==> src/rtl/pgm_pkg.sv <==
// Shared widths and FSM encoding for the PGM8755 programming sequencer.
package pgm_pkg;

  localparam int ADDR_W  = 11;
  localparam int COUNT_W = 12;
  localparam int DLY_W   = 22;
  localparam int DEPTH   = 1 << ADDR_W;

  typedef enum logic [2:0] {
    ST_IDLE    = 3'd0,
    ST_RD      = 3'd1,
    ST_RD_WAIT = 3'd2,
    ST_SETUP   = 3'd3,
    ST_PULSE   = 3'd4,
    ST_HOLD    = 3'd5,
    ST_VERIFY  = 3'd6,
    ST_DONE    = 3'd7
  } state_t;

  function automatic logic is_busy(input state_t s);
    return s inside {ST_RD, ST_RD_WAIT, ST_SETUP, ST_PULSE, ST_HOLD, ST_VERIFY};
  endfunction

endpackage

==> src/rtl/pgm_delay_timer.sv <==
// Loadable down-counter shared by all timed programming phases.
// Loading N-1 gives N cycles until expired while the phase is active.
module pgm_delay_timer
  import pgm_pkg::*;
(
  input  logic             clk,
  input  logic             rst,
  input  logic             load,
  input  logic [DLY_W-1:0] value,
  output logic             expired
);

  logic [DLY_W-1:0] count;

  // NOTE: sequential state uses non-blocking (<=) so every flop samples pre-edge values.
  always_ff @(posedge clk or posedge rst) begin
    if (rst) begin
      count <= '0;
    end else if (load) begin
      count <= value;
    end else if (count != '0) begin
      count <= count - 1'b1;
    end
  end

  assign expired = (count == '0);

endmodule

==> src/rtl/pgm_sequencer.sv <==
// PGM8755 sequencer: loads host bytes into the 2048x8 buffer, then programs them
// into the 8755 one timed cycle per byte. Define PGM_VERIFY_EN for read-back verify.
module pgm_sequencer
  import pgm_pkg::*;
#(
  parameter int PULSE_CYCLES = 2500000,
  parameter int SETUP_CYCLES = 50
) (
  input  logic               clk,
  input  logic               rst,
  input  logic [7:0]         rx_data,
  input  logic               rx_valid,
  output logic               rx_ready,
  input  logic               start,
  input  logic               abort,
  output logic               buf_dir,
  output logic [ADDR_W-1:0]  buf_addr,
  output logic [7:0]         buf_wdata,
  input  logic [7:0]         buf_rdata,
  output logic [ADDR_W-1:0]  ep_addr,
  output logic [7:0]         ep_data,
  output logic               ep_data_oe,
  output logic               ep_prog,
`ifdef PGM_VERIFY_EN
  input  logic [7:0]         ep_rdata,
  output logic               verify_err,
`endif
  output logic               busy,
  output logic               done,
  output logic [COUNT_W-1:0] byte_count
);

  localparam logic [DLY_W-1:0] SETUP_LOAD = DLY_W'(SETUP_CYCLES - 1);
  localparam logic [DLY_W-1:0] PULSE_LOAD = DLY_W'(PULSE_CYCLES - 1);

  state_t             state_q, state_d;
  logic [ADDR_W-1:0]  rd_ptr;
  logic               full, accept, last_byte, advance;
  logic               tmr_load, tmr_expired;
  logic [DLY_W-1:0]   tmr_value;

  pgm_delay_timer u_timer (
    .clk     (clk),
    .rst     (rst),
    .load    (tmr_load),
    .value   (tmr_value),
    .expired (tmr_expired)
  );

  assign full      = (byte_count == COUNT_W'(DEPTH));
  assign rx_ready  = !rst && (state_q == ST_IDLE) && !full && !start;
  assign accept    = rx_valid && rx_ready;
  assign last_byte = ({1'b0, rd_ptr} == byte_count - 1'b1);
  assign busy      = is_busy(state_q);
  assign done      = (state_q == ST_DONE);

  // The buffer writes on every edge with buf_dir low, so only an accepted byte may drop it.
  assign buf_dir   = !accept;
  assign buf_addr  = (state_q == ST_IDLE) ? byte_count[ADDR_W-1:0] : rd_ptr;
  assign buf_wdata = accept ? rx_data : '0;

  // NOTE: every signal assigned in always_comb gets a default first, so no latch is inferred.
  always_comb begin
    state_d   = state_q;
    tmr_load  = 1'b0;
    tmr_value = SETUP_LOAD;
    if (abort && busy) begin
      state_d = ST_IDLE;
    end else begin
      case (state_q)
        ST_IDLE:    if (start) state_d = (byte_count == '0) ? ST_DONE : ST_RD;
        ST_RD:      state_d = ST_RD_WAIT;
        ST_RD_WAIT: begin
          state_d  = ST_SETUP;
          tmr_load = 1'b1;
        end
        ST_SETUP: if (tmr_expired) begin
          state_d   = ST_PULSE;
          tmr_load  = 1'b1;
          tmr_value = PULSE_LOAD;
        end
        ST_PULSE: if (tmr_expired) begin
          state_d  = ST_HOLD;
          tmr_load = 1'b1;
        end
`ifdef PGM_VERIFY_EN
        ST_HOLD: if (tmr_expired) begin
          state_d  = ST_VERIFY;
          tmr_load = 1'b1;
        end
        ST_VERIFY:  if (tmr_expired) state_d = last_byte ? ST_DONE : ST_RD;
`else
        ST_HOLD:    if (tmr_expired) state_d = last_byte ? ST_DONE : ST_RD;
`endif
        ST_DONE:    state_d = ST_IDLE;
        default:    state_d = ST_IDLE;
      endcase
    end
  end

  assign advance = (state_d == ST_RD) && (state_q != ST_IDLE);

  always_ff @(posedge clk or posedge rst) begin
    if (rst) begin
      state_q    <= ST_IDLE;
      rd_ptr     <= '0;
      byte_count <= '0;
      ep_addr    <= '0;
      ep_data    <= '0;
      ep_prog    <= 1'b0;
      ep_data_oe <= 1'b0;
    end else begin
      state_q <= state_d;
      if (state_q == ST_IDLE) rd_ptr <= '0;
      else if (advance)       rd_ptr <= rd_ptr + 1'b1;
      if (accept)                 byte_count <= byte_count + 1'b1;
      else if (state_q == ST_DONE) byte_count <= '0;
      if (state_q == ST_RD_WAIT) begin
        ep_addr <= rd_ptr;
        ep_data <= buf_rdata;
      end
      // Socket controls are decoded from the next state so they leave a flop glitch-free.
      ep_prog    <= (state_d == ST_PULSE);
      ep_data_oe <= state_d inside {ST_SETUP, ST_PULSE, ST_HOLD};
    end
  end

`ifdef PGM_VERIFY_EN
  always_ff @(posedge clk or posedge rst) begin
    if (rst) begin
      verify_err <= 1'b0;
    end else if (state_q == ST_IDLE && start) begin
      verify_err <= 1'b0;
    end else if (state_q == ST_VERIFY && tmr_expired && !abort && ep_rdata != ep_data) begin
      verify_err <= 1'b1;
    end
  end
`endif

endmodule

==> config.mk <==
export PLATFORM = asap7
export DESIGN_NAME = pgm_sequencer
export DESIGN_NICKNAME = d
export VERILOG_FILES = /design/src/rtl/pgm_pkg.sv /design/src/rtl/pgm_delay_timer.sv /design/src/rtl/pgm_sequencer.sv
export SDC_FILE = /design/constraint.sdc
export NUM_CORES = 1
export LEC_CHECK = 0
export ABC_AREA = 1
export BUFFER_PORTS_ARGS = -buffer_cell BUFx2_ASAP7_75t_R
export CAP_MARGIN = 10
export CORE_UTILIZATION = 55
export CORNER = WC
export CTS_BUF_LIST = BUFx16f_ASAP7_75t_R
export DETAILED_ROUTE_END_ITERATION = 10
export PLACE_DENSITY = 0.78
export SLEW_MARGIN = 20
export SYNTH_ARGS = -nofsm -noshare
export SYNTH_HDL_FRONTEND = slang
export SYNTH_SLANG_ARGS = --single-unit
export TNS_END_PERCENT = 50
==> constraint.sdc <==
# times in ps, capacitances in fF
create_clock -name clk -period 2340 [get_ports clk]
set_input_delay 351 -clock clk [delete_from_list [all_inputs] [get_ports clk]]
set_output_delay 351 -clock clk [all_outputs]
set_load 0.5 [all_outputs]
Word level (Yosys, flattened, before mapping)
Cells that the tools add are included.

word-level totals
  register bits after elaboration = 69
  bits in latches = 0
  memory bits (writable) = 0
  bits in read-only memories = 0
  output and inout bits = 56
  word-level logic and storage cells = 68
  memories kept = 0

operators by class
  $add $sub $neg = 4
  multipliers = 0
  divide/modulo/power cells = 0
  magnitude comparators = 0
  equal/unequal tests = 13
  shifts and indexed selects = 0
  multiplexer cells = 22
  bitwise logic cells = 0
  reduce and logical (&&, ||, !) cells = 21

operators with widths
  cell                                                                    number
  22-bit two-way mux                                                      5
  11-bit two-way mux                                                      3
  12-bit two-way mux                                                      2
  22-bit logical NOT                                                      1
  22-bit nonzero test                                                     1
  22-bit by 1-bit subtractor with 22-bit output (second input constant)   1
  3-bit two-way mux                                                       7
  3-bit equality test (second input constant)                             6
  3-bit one-hot mux with 6 select lines                                   1
  12-bit by 1-bit adder with 12-bit output (second input constant)        1
  11-bit by 12-bit equality test with 1-bit output                        1
  12-bit equality test (second input constant)                            1
  12-bit logical NOT                                                      1
  12-bit by 1-bit subtractor with 12-bit output (second input constant)   1
  11-bit by 1-bit adder with 11-bit output (second input constant)        1
  3-bit by 2-bit equality test with 1-bit output (second input constant)  3
  8-bit two-way mux                                                       1
  3-bit by 1-bit equality test with 1-bit output (second input constant)  2
  1-bit logical AND                                                       6
  2-bit nonzero test                                                      3
  3-bit nonzero test                                                      2
  6-bit nonzero test                                                      1
  1-bit logical NOT                                                       4
  3-bit logical NOT                                                       1
  other kinds (3)                                                         4

Longest topological paths before layout
Gate-level depths: netlist of run 1.

  depth in word-level cells = 10
  depth in mapped cells = 14
  gate-level depth less buffers = 13

Hierarchy
A second synthesis of run 1 with hierarchy kept.

unflattened totals
  cells, all modules = 602
  area, all modules = 77.857 um2

modules (own cells, without submodules)
  module           times used  cells an instance  area each (um2)
  pgm_sequencer    1           405                51.438
  pgm_delay_timer  1           197                26.419

Worst setup path before layout of run 1
OpenSTA, ideal clock, no wires.

  path kind = input port to output port
  from = input rst
  to = output buf_wdata[0]
  arrival time = 910.9 ps
  data required time = 1989.0 ps
  setup slack = 1078.1 ps
  cell stages on the path = 6
  cells stage by stage = INVx1 > AND3x1 > OAI21x1 > INVx1 > BUFx2 > AND3x1

on the way
  longest elaborated chain between the ends = 6

RTL lines
  what                                RTL line             text
  start: declaration                  pgm_sequencer.sv:10  input logic rst,
  1-bit logical NOT (no source line)  --
  1-bit logical AND (3 in series)     pgm_sequencer.sv:51  assign rx_ready = !rst && (state_q == ST_IDLE) && !full && !start;
  named net rx_ready                  pgm_sequencer.sv:13  output logic rx_ready,
  1-bit logical AND                   pgm_sequencer.sv:52  assign accept = rx_valid && rx_ready;
  8-bit two-way mux                   pgm_sequencer.sv:60  assign buf_wdata = accept ? rx_data : '0;
  end: declaration                    pgm_sequencer.sv:18  output logic [7:0] buf_wdata,

The timed path passes the listed nets, and every way through them passes these cells.

Worst setup path in the final report of run 1
  from = input rst
  to = output buf_dir

on the way
  longest elaborated chain between the ends = 6

RTL lines
  what                                RTL line             text
  1-bit logical NOT (no source line)  --
  1-bit logical AND (3 in series)     pgm_sequencer.sv:51
  1-bit logical AND                   pgm_sequencer.sv:52
  1-bit logical NOT                   pgm_sequencer.sv:58  assign buf_dir = !accept;
  end: declaration                    pgm_sequencer.sv:16  output logic buf_dir,

Every way passes these cells.

==> impl_metrics.yaml, run 1 <==
place:
  gp_congestion: 0.555
  portBuffers: 76
  place_inst: 762
  hpwl_mm: 1.10
die:
  die_area_sq_um: 180
  fp-row-count: 42
  ios: 77
  core_sq_um: 129
  die_x_microns: 13.4
  die_y_microns: 13.4
  initial_core_util_pct: 55.5
grt:
  grt_pass1_wl_mm: 2.31
  grt_pass1_vias: 4860
  grt.total_usage_pct: 10.0
  overflow: 0
  grt_max_degree: 41
routing:
  dr.pass1.iters: 3
  drc_errors: 0
  detail-route-antenna-nets: 0
  wirelength_mm: 1.40
  viasPerCell: 6.61
  vias: 5139
  first_iter_violations: 84
  wire_per_inst_microns: 1.80
worst_setup_path:
  critPathKind: "input pin to output pin"
  cpLargestDelayFamily: "buffers and inverters"
  critPathRequiredTime_ps: 1989
  cp.depth: 7
  crit_buf_inv: 4
  path_common_cell: "BUFx2"
  cp_max_fo: 40
  crit_path_end_kind: "output pin"
  max_stage_delay_ps: 79
  worst_path_max_delay_cell: "INVx3"
  crit_chain: "BUFx2 > INVx3 > AND3x1 > OAI21x1 > INVx1 > NAND2x1 > BUFx2"
  rr_worst_depth: 9
  arrival_ps: 720
  start_kind: "input pin"
sta:
  min_period_over_period_pct: 45.8
  max_freq_mhz: 933
  fin_hold_ws_ps: 108
  worstMarginPinSlew_ps: 241
  grt_setup_unrepaired: "false"
  relSlewSlack_pct: 24.6
  setup_viol: 0
  tns_ps: 0
  min_period_ps: 1071
  hold_viol: 0
  drv_slew: 0
  clock_skew_ps: 4.27
layout:
  layout-drive-gt1-share_pct: 23.5
  diodes: 0
  layout.cells.non_filler: 778
  num-fill-cells: 701
  layout_common_cells: "INVx1 (81), BUFx2 (78), NOR2x1 (69), DFFASRHQNx1 (69), TIEHIx1 (69)"
  layout_commonest_cell: "INVx1"
  areaGrowthSynthToFinish_pct: 16.7
  nets: 710
clock_tree:
  cts_sinks: 69
  cts_buffers: 9
  tritoncts: "done"
  h-tree-depth: 3
  postCtsHoldBufs: 0
  cts.repair.resized: 0
  cts_setup_buffers: 0
  clockBufferDepth: 2
  cts_root_buf: "BUFx16f"
  path_clk_slew_ps: 15
  clk_latency_ps: 65
hold_path:
  holdPathStages: 1
  holdCritPathClass: "flop to flop"
synth:
  synth_area_sq_um: 71.7
  ys_ff_latch: 69
  ys_seq_area_share_pct: 36.5
  yosys_warnings: 1
  yosysUniqueCellTypes: 30
  synth_ff_type: "DFFASRHQNx1"
  synth_cells: 564
  synthArstFlopShare_pct: 100
  synth_area_per_cell_sq_um: 0.127
outcome:
  status: "finished clean"
power_and_ir_drop:
  leakage_nw: 960
  finalPower_uw: 168
  ir_drop_mv: 0.768
  powerDensity_nw_per_um2: 2010
job:
  maxCapViolations: 0
==> through the flow <==
stage,area (sq um),utilization [%],worst slack (ps)
finish,83.7,64.8,1269
global route,83.7,64.8,1239
CTS,83.7,64.8,1265
detailed placement,80.4,62.3,1267
global placement,80.0,61.9,1274
floorplan,74.7,-,1078
==> worst register-to-register path, stage by stage, from the launching register on <==
cell and delay (ps):
DFFASRHQNx1 124, INVx1 58, NOR2x2 119, AND3x1 79, OAI21x1 19, INVx1 65
NAND2x1 62, INVx1 62, AO21x1 39, AND3x1 36
==> report_power, final <==
part | leakage, nW | total [mW] | switching, mW | internal (mW)
combinational | 755 | 0.0939 | 0.0557 | 0.0375
sequential | 136 | 0.0411 | 0.00886 | 0.0321
clock | 69.0 | 0.0334 | 0.0121 | 0.0213
==> layer usage <==
metal  routed length, microns  GRT usage, %  vias up
M4                         94          2.37       81
M2                        471          20.7     2804
M3                        768          21.7      270
M1                          -             -     1984
M7                          0             0        -
M6                          0             0        0
M5                         67          3.97        0
==> cell type report <==
class	instances	area, sq um	area share [%]
well taps	84	2.45	2.92
inverters	85	3.83	4.58
tie cells	69	3.02	3.60
clock buffers	9	2.89	3.45
repair buffers	80	6.09	7.28
flip-flops and latches	69	26.2	31.2
multi-input cells	375	38.9	46.4
clock inverters	7	0.423	0.505
==> final timing paths <==
check	start	to	slack [ps]
min	byte_count[10]	byte_count[10]	108
min in group asynchronous	rst	ep_data[4]	335
max reg2reg	state_q[0]	byte_count[9]	1643
max in group asynchronous	rst	rd_ptr[4]	1811
max	rst	buf_dir	1269
min reg2reg	byte_count[10]	byte_count[10]	108
==> state kept, by name, summed over array words and instances (netlist names) <==
signal         count
ep_data_oe         1
ep_prog            1
byte_count        12
ep_addr           11
u_timer.count     22
rd_ptr            11
state_q            3
ep_data            8
==> kinds of logic after synthesis <==
family | Yosys count | share of synthesized area [%]
xor gates and xnor gates | 16 | 3.58
other | 1 | 0.0610
and+or+nand+nor | 226 | 31.3
DFF | 69 | 36.5
AOI/OAI and AO/OA | 133 | 19.3
buffers and inverters | 119 | 9.29
==> cells in the mapped netlist (5+ instances only) <==
cell / instances / area (sq um)
OAI21x1: 43 / 5.02
NAND3x1: 11 / 1.76
AND4x1: 5 / 0.510
NAND2x1: 51 / 4.46
AND2x2: 18 / 1.57
NOR2x2: 6 / 0.875
INVx1: 80 / 3.50
AOI21x1: 19 / 2.22
AND3x1: 26 / 2.27
OR3x1: 12 / 1.05
AO21x1: 55 / 4.81
BUFx2: 24 / 1.75
BUFx3: 5 / 0.437
NOR2x1: 69 / 6.04
AO32x1: 7 / 0.816
NOR3x1: 10 / 1.60
XOR2x2: 15 / 2.41
DFFASRHQNx1: 69 / 26.2
OA21x2: 5 / 0.510
NAND2x2: 9 / 1.31
Power figures use the tool's default switching activity.
==> run 2, diff against run 1 <==
==> constraint.sdc (replaced) <==
# times in ps, capacitances in fF
create_clock -name clk -period 1005 [get_ports clk]
set_input_delay 150.75 -clock clk [delete_from_list [all_inputs] [get_ports clk]]
set_output_delay 150.75 -clock clk [all_outputs]
set_load 0.5 [all_outputs]
==> run 2 against run 1 <==
Worst hold slack gained 0.37 ps. Register-to-register slack lost 1300 ps. Cell count is the same. Global-route usage grew 0.22 points. Clock skew grew 0.23 ps. Power grew 130%. Utilization is essentially flat. Setup slack lost 1100 ps. Largest cell class unchanged.
==> impl_metrics.yaml, run 2 (synthesis results as in run 1) <==
die:
  die_area_sq_um: 180
  ios: 77
  die_x_microns: 13.4
  core_sq_um: 129
  initial_core_util_pct: 55.5
  fp-row-count: 42
  die_y_microns: 13.4
routing:
  highest_layer: "M5"
  wl_m4_microns: 98
  wire_per_inst_microns: 1.86
  dr.pass1.iters: 3
  drc_errors: 0
  first_iter_violations: 69
  detail-route-antenna-nets: 0
  drt-m2-wl_microns: 490
  wirelength_mm: 1.45
  route.m3.wl_microns: 791
  viasPerCell: 6.64
  vias: 5169
sta:
  drv_slew: 0
  tns_ps: 0
  worstMarginPinSlew_ps: 241
  fin_hold_ws_ps: 109
  grt_setup_unrepaired: "false"
  min_period_over_period_pct: 78.5
  clock_skew_ps: 4.50
  max_freq_mhz: 1270
  setup_viol: 0
  hold_viol: 0
  min_period_ps: 789
  relSlewSlack_pct: 24.7
worst_setup_path:
  r2r_end: "byte_count[9]"
  critPathKind: "flop to output pin"
  cp-endpoint: "buf_dir"
  cp_max_fo: 36
  cpLargestDelayFamily: "simple AND/OR/NAND/NOR gates"
  crit_buf_inv: 3
  critPathRequiredTime_ps: 854
  crit_path_end_kind: "output pin"
  r2r_setup_slack_ps: 311
  startpoint: "state_q[0]"
  worst_path_max_delay_cell: "DFFASRHQNx1"
  arrival_ps: 638
  r2r-start: "state_q[0]"
  path_common_cell: "INVx1"
  crit_chain: "INVx1 > NOR2x2 > AND3x1 > OAI21x1 > INVx1 > NAND2x1 > BUFx2"
  cp.depth: 7
  start_kind: "flop"
  max_stage_delay_ps: 122
  rr_worst_depth: 9
hold_path:
  worstHoldStart: "byte_count[10]"
  holdCritPathClass: "flop to flop"
power_and_ir_drop:
  leakage_nw: 960
  ir_drop_mv: 1.57
  powerDensity_nw_per_um2: 4680
place:
  hpwl_mm: 1.12
  portBuffers: 76
  gp_congestion: 0.561
layout:
  regMostFlops: "u_timer.count"
  reg_top3: "u_timer.count (22), byte_count (12)"
  layout_common_cells: "INVx1 (81), BUFx2 (77), NOR2x1 (69), DFFASRHQNx1 (69), TIEHIx1 (69)"
  areaGrowthSynthToFinish_pct: 16.7
  finish.utilization_pct: 64.8
  layout-drive-gt1-share_pct: 23.5
  layout_commonest_cell: "INVx1"
  nets: 710
  largest_reg_flops: 22
  diodes: 0
grt:
  grt_max_degree: 39
  overflow: 0
  grt_pass1_vias: 4947
  grt_pass1_wl_mm: 2.34
  grt.total_usage_pct: 10.2
clock_tree:
  clk_latency_ps: 66
  clockBufferDepth: 2
  tritoncts: "done"
  h-tree-depth: 3
  cts_setup_buffers: 0
  postCtsHoldBufs: 0
  path_clk_slew_ps: 14
  cts_sinks: 69
  cts_root_buf: "BUFx16f"
  cts_buffers: 9
  cts.repair.resized: 0
job:
  maxCapViolations: 0
outcome:
  status: "finished clean"
run 2: worst register-to-register path, delay by kind of cell, from the launching register on:
kind                   cells  stage delay [ps]
and+or+nand+nor            4              294
DFF                        1              122
buffers and inverters      3              187
AOI/OAI and AO/OA          2               57
run 2: worst min-delay path by stage:
stage	to	slack, ps	cells past startpoint
after floorplan	byte_count[10]	99	1
after global placement	byte_count[10]	107	1
after detailed placement	byte_count[10]	109	1
after CTS	byte_count[10]	110	1
after global routing	byte_count[10]	114	1
final	byte_count[10]	109	1
run 2: per-stage QoR:
step	instance area [sq um]	setup WS, ps	cells	total power [mW]
finish	83.8	216	778	0.392
floorplan	74.7	144	632	0.291
CTS	83.4	217	776	0.389
detailed placement	80.0	290	760	0.310
global route	83.8	194	778	0.407
global placement	80.0	310	760	0.307
run 2: routing by layer:
layer / global-route usage (%) / up-vias
M1: - / 1984
M3: 22.8 / 273
M2: 20.7 / 2838
M6: 0 / 0
M7: 0 / -
M5: 4.04 / 0
M4: 2.24 / 74
run 2: report_power, final:
part / internal [mW] / switching, mW / leakage (nW)
Combinational: 0.0873 / 0.131 / 756
Clock: 0.0494 / 0.0278 / 69.0
Sequential: 0.0747 / 0.0207 / 136
Total: 0.211 / 0.180 / 960
run 2: layout make-up:
cell class	count	area [sq um]
clock inverter	7	0.423
inverter	85	3.83
clock buffer	9	2.89
sequential	69	26.2
fill	709	45.4
timing repair buffer	80	6.11
tap	84	2.45
multi-input combinational	375	38.9
tie	69	3.02
==> run 3, diff against run 2 <==
--- a/config.mk
+++ b/config.mk
@@ -8,11 +8,11 @@
 export ABC_AREA = 1
 export BUFFER_PORTS_ARGS = -buffer_cell BUFx2_ASAP7_75t_R
 export CAP_MARGIN = 10
-export CORE_UTILIZATION = 55
+export CORE_UTILIZATION = 53
 export CORNER = WC
 export CTS_BUF_LIST = BUFx16f_ASAP7_75t_R
 export DETAILED_ROUTE_END_ITERATION = 10
-export PLACE_DENSITY = 0.78
+export PLACE_DENSITY = 0.79
 export SLEW_MARGIN = 20
 export SYNTH_ARGS = -nofsm -noshare
 export SYNTH_HDL_FRONTEND = slang
==> constraint.sdc (replaced) <==
# times in ps, capacitances in fF
create_clock -name clk -period 655 [get_ports clk]
set_input_delay 98.25 -clock clk [delete_from_list [all_inputs] [get_ports clk]]
set_output_delay 98.25 -clock clk [all_outputs]
set_load 0.5 [all_outputs]
==> run 3 against run 2 <==
Global-route usage down 0.51 points. Register-to-register slack worse by 260 ps. Cell count increased by 0.90%. Combinational power up 56%. Clock skew grew 0.084 ps. Sequential power rose by 50%. Critical path type is now flop to flop. Critical endpoint is now u_timer.count[13].
==> impl_metrics.yaml, run 3 (synthesis results as in run 1) <==
routing:
  wl_m4_microns: 95
  dr.pass1.iters: 4
  wire_per_inst_microns: 1.80
  route.m3.wl_microns: 781
  vias: 5130
  wirelength_mm: 1.42
  drt-m2-wl_microns: 476
  detail-route-antenna-nets: 0
  first_iter_violations: 94
  drc_errors: 0
  viasPerCell: 6.54
hold_path:
  holdCritPathClass: "input pin to async pin"
sta:
  setup_viol: 0
  clock_skew_ps: 4.58
  tns_ps: 0
  min_period_over_period_pct: 92.7
  grt_setup_unrepaired: "false"
  setup_ws_ps: 47.9
  max_freq_mhz: 1650
  hold_viol: 0
  worstMarginPinSlew_ps: 223
  relSlewSlack_pct: 30.4
  drv_slew: 0
  min_period_ps: 607
grt:
  grt_pass1_vias: 4970
  overflow: 0
  grt_pass1_wl_mm: 2.28
  grt.total_usage_pct: 9.72
  grt_max_degree: 48
outcome:
  status: "finished clean"
die:
  die_y_microns: 13.6
  die_area_sq_um: 186
  initial_core_util_pct: 54.8
  ios: 77
  fp-row-count: 42
  die_x_microns: 13.6
  core_sq_um: 131
clock_tree:
  tritoncts: "done"
  cts_root_buf: "BUFx16f"
  h-tree-depth: 3
  cts_sinks: 69
  clk_latency_ps: 66
  postCtsHoldBufs: 0
  clockBufferDepth: 2
  path_clk_slew_ps: 16
  cts_buffers: 9
layout:
  areaGrowthSynthToFinish_pct: 17.8
  diodes: 0
  multi_input_comb_area_sq_um: 38.9
  reg_top3: "u_timer.count (22), byte_count (12)"
  regMostFlops: "u_timer.count"
  register_area_sq_um: 26.2
  stdcell_area_sq_um: 84.5
  nets: 717
  layout_common_cells: "BUFx2 (83), INVx1 (78), NOR2x1 (69), DFFASRHQNx1 (69), TIEHIx1 (69)"
  layout-drive-gt1-share_pct: 24.7
  layout_commonest_cell: "BUFx2"
  largest_reg_flops: 22
  num-fill-cells: 718
worst_setup_path:
  critPathKind: "flop to flop"
  cp_max_fo: 12
  arrival_ps: 636
  critPathRequiredTime_ps: 684
  start_kind: "flop"
  crit_path_end_kind: "flop"
power_and_ir_drop:
  powerDensity_nw_per_um2: 7220
  leakage_nw: 974
  ir_drop_mv: 2.57
place:
  place_ws_ps: 53.2
  placed_area_sq_um: 80.6
  portBuffers: 76
  gp_congestion: 0.563
  hpwl_mm: 1.10
job:
  maxCapViolations: 0
-- run 3: changes by cell type in the layout (fill, tap and decap cells not counted), moves of 2 or more --
cell / previous run / this run
INVx1: 81 / 78
INVx3: 3 / 5
INVx6: 0 / 2
BUFx2: 77 / 83
-- run 3: report_power, final --
group	internal (mW)	switching (mW)	leakage (nW)	total, mW
Combinational	0.138	0.204	765	0.342
Sequential	0.115	0.0282	136	0.143
Clock	0.0779	0.0472	73.5	0.125
-- run 3: repair_timing --
action | 4_1_cts | 5_1_grt
setup buffers | 0 | 0
endpoints found under the setup margin | 0 | 1
gates resized for setup | 0 | 1
-- run 3: path summary, 6_finish.rpt --
check / cells after the start / endpoint / slack (ps) / start
min: 2 / u_timer.count[15] / 59 / rst
min in group clk: 2 / ep_data[6] / 64 / buf_rdata[6]
min reg2reg: 1 / byte_count[10] / 110 / byte_count[10]
max: 13 / u_timer.count[13] / 48 / u_timer.count[0]
max reg2reg: 13 / u_timer.count[13] / 48 / u_timer.count[0]
max in group asynchronous: 3 / ep_addr[4] / 420 / rst
-- run 3: stage by stage --
stage | std cells | hold WS [ps] | util [%] | total power [mW]
6_report | 785 | 59.4 | 64.5 | 0.610
5_1_grt | 785 | 58.8 | 64.5 | 0.634
4_1_cts | 783 | 59.7 | 64.2 | 0.605
3_5_place_dp | 767 | 109 | 61.5 | 0.479
3_3_place_gp | 767 | 106 | 61.5 | 0.474
2_1_floorplan | 632 | 98.9 | - | 0.446
-- run 3: per-layer routing --
metal	vias to the layer above	track usage, %	part of all wire (%)
M2	2793	19.4	34
M1	1998	-	-
M4	68	2.32	6.7
M3	271	21.7	55
M7	-	0	0
M5	0	3.75	4.3
M6	0	0	0
-- run 3: layout make-up --
type                       count  area share [%]
tap                           84            2.90
tie                           69            3.57
timing repair buffer          87            7.85
clock buffer                   9            3.42
sequential                    69            31.0
multi-input combinational    375            46.0
clock inverter                 7           0.725
inverter                      85            4.56
-- run 3: critical path, cell delays in order, from the launching register on --
cell	delay (ps)
DFFASRHQNx1	108
NAND2x2	45
NOR2x2	38
AND2x4	45
INVx3	17
NOR2x2	28
NAND2x2	49
NOR2x2	29
NOR2x1	20
NAND2x1	17
AND2x2	56
INVx2	59
OAI21x1	33
AOI21x1	21
